**src/rtl/mux_scan_sel.sv**
```systemverilog
// Registered N:1 channel selector: direct (sel) or auto-scan with DWELL cycles per channel; optional MUX_SCAN_SEL_CHANNEL_MASK_EN adds ch_mask.
// Latency: 1 cycle from sampled inputs to out/out_valid/cur_ch/wrap/sel_err.
// Backpressure: none; en=0 freezes the counters and holds out/cur_ch with out_valid low.
module mux_scan_sel #(
    parameter int N     = 16,
    parameter int W     = 1,
    parameter int DWELL = 1,
    localparam int SW   = $clog2(N),
    localparam int DW   = ($clog2(DWELL) > 1) ? $clog2(DWELL) : 1
) (
    input  logic            clk,
    input  logic            rst_n,
    input  logic [N*W-1:0]  in,
    input  logic [SW-1:0]   sel,
    input  logic            mode,
    input  logic            en,
`ifdef MUX_SCAN_SEL_CHANNEL_MASK_EN
    input  logic [N-1:0]    ch_mask,
`endif
    output logic [W-1:0]    out,
    output logic            out_valid,
    output logic [SW-1:0]   cur_ch,
    output logic            wrap,
    output logic            sel_err
);

    logic [W-1:0]  r_out;
    logic          r_out_valid;
    logic [SW-1:0] r_cur_ch;
    logic          r_wrap;
    logic          r_sel_err;
    logic [SW-1:0] r_ch;
    logic [DW-1:0] r_dwell;
    logic          r_wrap_pend;
    logic          r_mode_q;

    logic          w_mode_chg;
    logic [SW-1:0] w_ch_cur;
    logic [DW-1:0] w_dwell_cur;
    logic          w_pend_cur;
    logic [W-1:0]  w_ch_dat;
    logic [W-1:0]  w_sel_dat;
    logic          w_sel_ok;
    logic          w_sel_masked;
    logic          w_masked_cur;
    logic          w_all_masked;
    logic [SW-1:0] w_ch_adv;
    logic          w_adv_wraps;

    logic [W-1:0]  w_out_nxt;
    logic          w_vld_nxt;
    logic [SW-1:0] w_cur_nxt;
    logic          w_wrap_nxt;
    logic          w_err_nxt;
    logic [SW-1:0] w_ch_nxt;
    logic [DW-1:0] w_dwell_nxt;
    logic          w_pend_nxt;

    // A mode flip seen at this edge restarts the scan from channel 0 with no wrap.
    assign w_mode_chg  = (mode != r_mode_q);
    assign w_ch_cur    = w_mode_chg ? '0 : r_ch;
    assign w_dwell_cur = w_mode_chg ? '0 : r_dwell;
    assign w_pend_cur  = w_mode_chg ? 1'b0 : r_wrap_pend;
    assign w_sel_ok    = (int'(sel) < N);

    always_comb begin
        w_ch_dat  = '0;
        w_sel_dat = '0;
        for (int k = 0; k < N; k++) begin
            if (w_ch_cur == SW'(k)) w_ch_dat  = in[k*W +: W];
            if (sel == SW'(k))      w_sel_dat = in[k*W +: W];
        end
    end

`ifdef MUX_SCAN_SEL_CHANNEL_MASK_EN
    always_comb begin
        logic found;
        int   idx;
        found       = 1'b0;
        idx         = 0;
        w_ch_adv    = w_ch_cur;
        for (int off = 1; off <= N; off++) begin
            idx = (int'(w_ch_cur) + off) % N;
            if (!found && !ch_mask[idx]) begin
                w_ch_adv = SW'(idx);
                found    = 1'b1;
            end
        end
        w_adv_wraps  = (w_ch_adv <= w_ch_cur);
        w_masked_cur = ch_mask[w_ch_cur];
        w_all_masked = &ch_mask;
        w_sel_masked = w_sel_ok && ch_mask[sel];
    end
`else
    assign w_ch_adv     = (w_ch_cur == SW'(N-1)) ? '0 : w_ch_cur + SW'(1);
    assign w_adv_wraps  = (w_ch_cur == SW'(N-1));
    assign w_masked_cur = 1'b0;
    assign w_all_masked = 1'b0;
    assign w_sel_masked = 1'b0;
`endif

    always_comb begin
        w_out_nxt   = r_out;
        w_vld_nxt   = 1'b0;
        w_cur_nxt   = r_cur_ch;
        w_wrap_nxt  = 1'b0;
        w_err_nxt   = r_sel_err;
        w_ch_nxt    = w_ch_cur;
        w_dwell_nxt = w_dwell_cur;
        w_pend_nxt  = w_pend_cur;
        if (en) begin
            if (!mode) begin
                w_ch_nxt    = '0;
                w_dwell_nxt = '0;
                w_pend_nxt  = 1'b0;
                if (!w_sel_ok) begin
                    w_out_nxt = '0;
                    w_cur_nxt = sel;
                    w_err_nxt = 1'b1;
                end else if (w_sel_masked) begin
                    w_err_nxt = 1'b0;
                end else begin
                    w_out_nxt = w_sel_dat;
                    w_cur_nxt = sel;
                    w_vld_nxt = 1'b1;
                    w_err_nxt = 1'b0;
                end
            end else begin
                w_err_nxt = 1'b0;
                if (w_all_masked) begin
                    w_ch_nxt = w_ch_cur;
                end else if (w_masked_cur) begin
                    // Current channel got masked: skip it now, dwell restarts on the new one.
                    w_ch_nxt    = w_ch_adv;
                    w_dwell_nxt = '0;
                    w_pend_nxt  = w_pend_cur | w_adv_wraps;
                end else begin
                    w_out_nxt  = w_ch_dat;
                    w_cur_nxt  = w_ch_cur;
                    w_vld_nxt  = 1'b1;
                    w_wrap_nxt = w_pend_cur;
                    if (w_dwell_cur == DW'(DWELL-1)) begin
                        w_dwell_nxt = '0;
                        w_ch_nxt    = w_ch_adv;
                        w_pend_nxt  = w_adv_wraps;
                    end else begin
                        w_dwell_nxt = w_dwell_cur + DW'(1);
                        w_pend_nxt  = 1'b0;
                    end
                end
            end
        end
    end

    always_ff @(posedge clk or negedge rst_n) begin
        if (!rst_n) begin
            r_out       <= '0;
            r_out_valid <= 1'b0;
            r_cur_ch    <= '0;
            r_wrap      <= 1'b0;
            r_sel_err   <= 1'b0;
            r_ch        <= '0;
            r_dwell     <= '0;
            r_wrap_pend <= 1'b0;
            r_mode_q    <= 1'b0;
        end else begin
            r_out       <= w_out_nxt;
            r_out_valid <= w_vld_nxt;
            r_cur_ch    <= w_cur_nxt;
            r_wrap      <= w_wrap_nxt;
            r_sel_err   <= w_err_nxt;
            r_ch        <= w_ch_nxt;
            r_dwell     <= w_dwell_nxt;
            r_wrap_pend <= w_pend_nxt;
            r_mode_q    <= mode;
        end
    end

    assign out       = r_out;
    assign out_valid = r_out_valid;
    assign cur_ch    = r_cur_ch;
    assign wrap      = r_wrap;
    assign sel_err   = r_sel_err;

endmodule

```
**config.mk**
```make
export PLATFORM = asap7
export DESIGN_NAME = mux_scan_sel
export DESIGN_NICKNAME = d
export VERILOG_FILES = /design/src/rtl/mux_scan_sel.sv
export SDC_FILE = /design/constraint.sdc
export NUM_CORES = 1
export LEC_CHECK = 0
export ABC_CLOCK_PERIOD_IN_PS = 510
export BUFFER_PORTS_ARGS = -buffer_cell BUFx4_ASAP7_75t_R
export CAP_MARGIN = 0
export CORE_ASPECT_RATIO = 0.9
export CORE_MARGIN = 1.2
export CORE_UTILIZATION = 54
export CORNER = WC
export CTS_CLUSTER_DIAMETER = 40
export DETAILED_ROUTE_END_ITERATION = 7
export PLACE_DENSITY = 0.89
export SYNTH_ARGS = -nofsm -noshare
export SYNTH_HDL_FRONTEND = slang
export SYNTH_SLANG_ARGS = --single-unit
```
**constraint.sdc**
```tcl
# times in ps, capacitances in fF
create_clock -name clk -period 510 [get_ports clk]
set_clock_uncertainty 20 [all_clocks]
set_input_delay 51 -clock clk [delete_from_list [all_inputs] [get_ports clk]]
set_output_delay 51 -clock clk [all_outputs]
set_load 1 [all_outputs]
```
After elaboration in Yosys (flattened, before gate mapping)
Index checks and enable logic that the tools add are counted.
{"block": "op_classes", "n_addsub": 2, "multipliers": 0, "div_mod_pow": 0, "n_lt_le_gt_ge": 0, "n_eq_ne": 31, "n_shift": 0, "n_mux": 50, "bitwise": 0, "n_reduce_logical": 2}
{"op": "$eq 4x4->1 const B", "count": 16}
{"op": "$mux 1", "count": 44}
{"op": "$eq 4x3->1 const B", "count": 8}
{"op": "$mux 4", "count": 6}
{"op": "$eq 4x2->1 const B", "count": 4}
{"op": "$eq 4x1->1 const B", "count": 2}
{"op": "$logic_not 4->1", "count": 2}
{"op": "$add 4x1->4 const B", "count": 1}
{"op": "$add 1x1->1 const B", "count": 1}
{"op": "$ne 1x1->1", "count": 1}
{"block": "totals", "regBits": 14, "latchBits": 0, "ram_bits": 0, "romBits": 0, "input_bits": 24, "output_inout_bits": 8, "wordCells": 93, "mem_count": 0}

Depth between registers and ports, before layout
Gate-level depths: netlist of run 1.
{"block": "logic_depth", "word_depth": 20, "depth_mapped": 8, "depth_no_buf": 6}

Least setup slack after synthesis of run 1
OpenSTA, ideal clock, no wires.
{"block": "synth_path", "path_type": "register to register", "from": "reg r_mode_q", "to": "reg r_out, in the netlist out", "setup_ps": 10.6, "arrival_time_ps": 440.5, "t_required_ps": 479.4, "slack_ps": 38.9, "path_stages_with_launch": 8, "n_path_buf": 2, "synth_period_minus_slack_ps": 471.1, "cell_sequence": "DFFASRHQNx1 > BUFx6f > XNOR2x1 > OR5x1 > OA211x2 > AO33x2 > OA211x2 > BUFx6f"}
{"block": "synth_between", "elab_chain_cells": 20, "elab_cells_between_ends": 35, "cone_classes": "16 x eq/ne; 18 x mux; 1 x reduce/logical"}
{"item": "start: declaration", "line_no": "35", "source": "logic r_mode_q;"}
{"item": "start signal: assignment", "line_no": "175", "source": "r_mode_q <= mode;"}
{"item": "$ne 1x1->1 *", "line_no": "60", "source": "assign w_mode_chg = (mode != r_mode_q);"}
{"item": "$mux 4 *", "line_no": "61", "source": "assign w_ch_cur = w_mode_chg ? '0 : r_ch;"}
{"item": "$logic_not 4->1", "line_no": "70", "source": "if (w_ch_cur == SW'(k)) w_ch_dat = in[k*W +: W];"}
{"item": "$mux 1 (15 in series)", "line_no": "70"}
{"item": "$mux 1 *", "line_no": "70"}
{"item": "$mux 1 *", "line_no": "112", "source": "if (!mode) begin"}
{"item": "end signal: assignment", "line_no": "167", "source": "r_out <= w_out_nxt;"}
{"item": "end: declaration", "line_no": "27", "source": "logic [W-1:0] r_out;"}
Mark *: on every way between the ends. The rest lies on a longest branch, timed or not.
A chain may end at the register's enable or synchronous reset.

Worst setup path after layout of run 1
Same ends and word-level chain as after synthesis.

==> flow_metrics.tcl, run 1 <==
set metrics [dict create \
    r2r_setup_slack_ps 52 \
    worstSetupStartpointType "register" \
    layout.nets 213 \
    drc_errors 0 \
    cts_tree "built" \
    worstMarginPinSlew_ps 106 \
    start_util 0.564 \
    cp.arrival_ps 497 \
    syn_inst 143 \
    post_drt_wl_per_cell_um 1.69 \
    whs_path_depth 2 \
    leakage_nw 220 \
    finalCriticalPeriod_ps 458 \
    grt_pass1_wl_um 641 \
    ys_types 28 \
    grtUsagem4 0.0338 \
    htreeDepth 1 \
    grt_use_m2 0.170 \
    synth_ff_type "DFFASRHQNx1" \
    cts_sinks 14 \
    synth_area_um2 16.9 \
    synth_area_leaders "DFFASRHQNx1, AO21x1, AO221x1" \
    grt_busiest_layer "M2" \
    die_y_um 7.71 \
    run_status "finished clean" \
    relSlewSlack 0.669 \
    slew_violations 0 \
    ff2ff_path_depth 6 \
    post-dp-hpwl_um 315 \
    diodes 0 \
    ys.warnings.count 1 \
    num_rows 19 \
    finalHoldViolCount 0 \
    grt_max_degree 17 \
    critPathRequiredTime_ps 550 \
    crit_top_cell "AO21x1" \
    finalWeightedCongestion 0.490 \
    ir_drop_uv 2020 \
    clock_latency_ps 64 \
    fmax_mhz 2180 \
    tns_ps 0 \
    hold_start "en" \
    clockRootBuffer "BUFx2" \
    drt_iter0_markers 51 \
    yosys.area.top_type_share 0.314 \
    clock_path_buffers 2 \
    ios 32 \
    use_m3 0.157 \
    ant_nets 0 \
    via_count 1475 \
    power_density_nw_per_um2 2790 \
    path_clk_slew_ps 42 \
    numCtsBuffers 3 \
    gr-total-overflow 0 \
    dieArea_um2 63.9 \
    crit_path_end_kind "register" \
    track_usage 0.0779 \
    postCtsSetupBuffers 0 \
    synth_seq_area_share 0.314 \
    via_per_inst 6.53 \
    fillers 169 \
    hold_end "out_valid" \
    io_buffers 30 \
    max_stage_delay_ps 121 \
    timing.rr.start "r_mode_q" \
    rsz0062_at_grt "false" \
    synth_top_area_cell "DFFASRHQNx1" \
    grt_pass1_vias 1430 \
    ys_ff_latch 14 \
    ctsResizeCount 0 \
    routed_wl_um 382 \
    drv_cap 0 \
    cp_max_fo 9 \
    area_growth_pct 28.6 \
    fp.dieW_um 8.29 \
    hp-class "primary input to register" \
    slowest_stage "DFFASRHQNx1" \
    crit_chain "XNOR2x1 -> OR3x1 -> AO21x1 -> AO21x1 -> AO33x2 -> OA211x2" \
    finalCritPeriodShare 0.898 \
    regToRegEndpoint "out" \
    drive_gt1_frac 0.372 \
    final_core_util 0.726 \
    async_reset_ff_frac 1.00 \
    worst-setup-path-type "register to register" \
    setup_viol 0 \
    synth.avg_cell_area_um2 0.118 \
    drt-pass1-iter-count 4 \
    core-area_um2 29.9 \
]
[metrics by stage]
step	setup WS [ps]	cells	hold WS, ps	total power (W)	cell area, um2
5_1_grt	43.2	226	13.7	0.0000631	21.7
6_report	52.0	226	16.0	0.0000606	21.7
3_3_place_gp	63.8	218	42.0	0.0000422	21.0
3_5_place_dp	57.1	218	42.3	0.0000426	21.0
2_1_floorplan	38.9	156	2.75	0.0000355	17.5
4_1_cts	53.4	226	16.0	0.0000607	21.7
[layer usage]
layer | vias up | share of wire | wire length [um]
M7 | - | 0 | 0
M6 | 0 | 0 | 0
M5 | 0 | 0.042 | 16
M4 | 23 | 0.12 | 47
M3 | 104 | 0.49 | 188
M2 | 772 | 0.34 | 129
M1 | 576 | - | -
[registers in the layout, summed over array words and instances (netlist names)]
name / count
cur_ch: 4
out: 1
out_valid: 1
r_ch: 4
r_dwell: 1
r_mode_q: 1
r_wrap_pend: 1
wrap: 1
[cell usage in the layout, fill, tap and decap left out, drive strengths merged]
master,netlist,final
NOR2,3,3
TIELO,1,1
AO33,1,1
OR4,1,1
OA21,5,5
OA33,1,1
XOR2,1,1
AO21,19,19
AND3,3,3
DFFASRHQN,14,14
AO32,2,2
AND2,13,13
AND5,1,1
OR5,3,3
AND4,2,2
OR3,7,7
INV,25,25
AO221,9,9
XNOR2,1,1
OR2,2,2
NAND2,7,7
AOI21,2,2
BUF,9,41
OA211,6,6
TIEHI,1,14
OAI21,4,4
[Yosys cell counts, drive strengths merged, types with 4 or more instances]
master,instances
INV,25
AO21,19
DFFASRHQN,14
AND2,13
AO221,9
BUF,9
NAND2,7
OR3,7
OA211,6
OA21,5
OAI21,4
[critical path: cells and delay by family (launching register included)]
family | cells | cell delay, ps
AO/OA/AOI/OAI | 4 | 180
flip-flops | 1 | 121
XOR/XNOR | 1 | 67
AND/OR/NAND/NOR | 1 | 67
[logic make-up after synthesis]
family	count (synthesis)	share of synthesized area
XOR/XNOR	2	0.0199
AO/OA/AOI/OAI	49	0.320
flip-flops	14	0.314
buffers and inverters	34	0.113
AND/OR/NAND/NOR	42	0.227
other	2	0.00518
[worst max-delay path by stage]
| stage | slack (ps) | endpoint | startpoint | cells after the start |
|---|---|---|---|---|
| floorplan | 39 | out | r_mode_q | 7 |
| global placement | 64 | out | r_mode_q | 5 |
| detailed placement | 57 | out | r_mode_q | 5 |
| CTS | 53 | out | r_mode_q | 5 |
| global route | 43 | out | r_mode_q | 6 |
| finish | 52 | out | r_mode_q | 6 |
[report_power, final]
group	internal, W	switching, W	total [W]
logic	0.0000121	0.00000993	0.0000222
registers	0.0000193	0.00000106	0.0000204
clock network	0.00000984	0.00000822	0.0000181
total	0.0000412	0.0000192	0.0000606
[area by class of cell]
type	count	area [um2]	share of cell area
Timing Repair Buffer	37	3.57	0.165
Tap cell	38	1.11	0.0510
Clock buffer	4	0.394	0.0181
Tie cell	15	0.656	0.0302
Multi-Input combinational cell	93	9.58	0.441
Sequential cell	14	5.31	0.244
Inverter	25	1.09	0.0504
[timing repair]
action / in CTS / in global routing
hold buffers: 4 / 0
hold endpoints to repair: 17 / 0
setup endpoints to repair: 0 / 0
No activity file was read; power rests on OpenSTA's default activity.
==> inputs of run 2 (changes only) <==
--- a/config.mk
+++ b/config.mk
@@ -10,11 +10,12 @@
 export CAP_MARGIN = 0
 export CORE_ASPECT_RATIO = 0.9
 export CORE_MARGIN = 1.2
-export CORE_UTILIZATION = 54
+export CORE_UTILIZATION = 56
 export CORNER = WC
+export CTS_BUF_LIST = BUFx4_ASAP7_75t_R
 export CTS_CLUSTER_DIAMETER = 40
 export DETAILED_ROUTE_END_ITERATION = 7
-export PLACE_DENSITY = 0.89
+export PLACE_DENSITY = 0.87
 export SYNTH_ARGS = -nofsm -noshare
 export SYNTH_HDL_FRONTEND = slang
 export SYNTH_SLANG_ARGS = --single-unit
==> run 2 against run 1 <==
Against the previous run: hold slack worse by 3.7 ps; sequential share of layout area hardly changed; utilization is 5.4 points higher; final area hardly changed; die area is 2.5% lower; critical path depth stayed put; critical path type unchanged; critical endpoint unchanged; largest power group unchanged.
==> flow_metrics.tcl, run 2 (same netlist as run 1, synthesis figures left out) <==
set metrics [dict create \
    cts_sinks 14 \
    drt_iter0_markers 30 \
    setup_viol 0 \
    cts_tree "built" \
    ir_drop_uv 2150 \
    hold_end "out_valid" \
    r2r_setup_slack_ps 49 \
    ant_nets 0 \
    leakage_nw 222 \
    grt_pass1_wl_um 623 \
    dp.cells 217 \
    crit_top_cell "AO21x1" \
    io_buffers 30 \
    worstMarginPinSlew_ps 111 \
    core-area_um2 27.8 \
    wl_m3_um 181 \
    layout.nets 214 \
    ios 32 \
    crit_chain "XNOR2x1 -> OR3x1 -> AO21x1 -> AO21x1 -> AO33x2 -> OA211x2" \
    die_y_um 7.61 \
    crit_path_end_kind "register" \
    power_density_nw_per_um2 2760 \
    report.power.total_w 0.0000599 \
    timing.rr.start "r_mode_q" \
    fp.dieW_um 8.19 \
    start_util 0.607 \
    m4RoutedLength_um 56 \
    final_cell_mix "BUFx4, INVx1, AO21x1, DFFASRHQNx1, TIEHIx1" \
    num_rows 18 \
    worst-setup-path-type "register to register" \
    slowest_stage "DFFASRHQNx1" \
    tns_ps 0 \
    finalCritPeriodShare 0.904 \
    finalHoldViolCount 0 \
    worstSetupStartpointType "register" \
    slew_violations 0 \
    numCtsBuffers 3 \
    rsz0062_at_grt "false" \
    drt-pass1-iter-count 2 \
    run_status "finished clean" \
    fin_cells 225 \
    fmax_mhz 2170 \
    ff2ff_path_depth 6 \
    diodes 0 \
    dieArea_um2 62.3 \
    htreeDepth 1 \
    via_count 1542 \
    finalWeightedCongestion 0.498 \
    postCtsSetupBuffers 0 \
    relSlewSlack 0.652 \
    whs_path_depth 2 \
    cp.arrival_ps 505 \
    drc_errors 0 \
    critPathRequiredTime_ps 554 \
    hold_start "en" \
    wl_m2_um 114 \
    post_drt_wl_per_cell_um 1.65 \
    drive_gt1_frac 0.376 \
    via_per_inst 6.85 \
    holdWs_ps 12.3 \
    gr-total-overflow 0 \
    hp-class "primary input to register" \
    drv_cap 0 \
    cp_max_fo 9 \
    post-dp-hpwl_um 306 \
    path_clk_slew_ps 29 \
    track_usage 0.0761 \
    area_growth_pct 28.5 \
    regToRegEndpoint "out" \
    ctsResizeCount 0 \
    layout_commonest_cell "BUFx4" \
    routed_wl_um 372 \
    clock_latency_ps 71 \
    finalCriticalPeriod_ps 461 \
    clock_path_buffers 2 \
    max_stage_delay_ps 118 \
    grt_max_degree 17 \
    grt_pass1_vias 1359 \
    clockRootBuffer "BUFx4" \
]
==> run 2: changes by cell type in the layout (fill, tap and decap cells not counted), sizes merged <==
cell	before	now
INV	25	26
==> run 2: worst max-delay path, delay by kind of cell (launching register included) <==
| kind | cells | cell delay, ps |
|---|---|---|
| compound gates | 4 | 179 |
| flops | 1 | 118 |
| simple gates | 1 | 68 |
| xor+xnor | 1 | 68 |
==> run 2: metrics by stage <==
stage / worst slack [ps] / util / instance area (um2)
floorplan: 38.9 / - / 17.5
global placement: 64.4 / 0.756 / 21.0
detailed placement: 55.4 / 0.756 / 21.0
CTS: 52.5 / 0.780 / 21.7
global route: 40.9 / 0.780 / 21.7
finish: 49.0 / 0.780 / 21.7
==> run 2: final cells by class <==
type	instances	area (um2)
fill	138	6.12
multi-input combinational	93	9.58
sequential	14	5.31
inverter	25	1.09
clock inverter	1	0.0583
tap	36	1.05
clock buffer	3	0.306
tie	15	0.656
timing repair buffer	38	3.65
==> run 2: repair_timing <==
action	in CTS	in global routing
endpoints found under the setup margin	0	0
hold buffers	4	0
endpoints found under the hold margin	17	0
==> run 2: worst max-delay path by stage <==
stage / startpoint / to / slack (ps) / depth (start not counted)
detailed placement: r_mode_q / out / 55 / 5
floorplan: r_mode_q / out / 39 / 7
global placement: r_mode_q / out / 64 / 5
global route: r_mode_q / out / 41 / 6
finish: r_mode_q / out / 49 / 6
CTS: r_mode_q / out / 52 / 5
==> run 2: per-layer routing <==
layer	GRT usage	part of all wire
M2	0.167	0.31
M3	0.153	0.49
M4	0.0334	0.15
M5	0.0191	0.051
M6	0	0
M7	0	0
==> run 2: power breakdown <==
part	internal [W]	leakage [nW]	switching, W	total, W
clock network	0.00000868	5.66	0.00000861	0.0000173
logic	0.0000121	186	0.00000990	0.0000222
registers	0.0000193	30.5	0.00000103	0.0000204
total	0.0000401	222	0.0000195	0.0000599
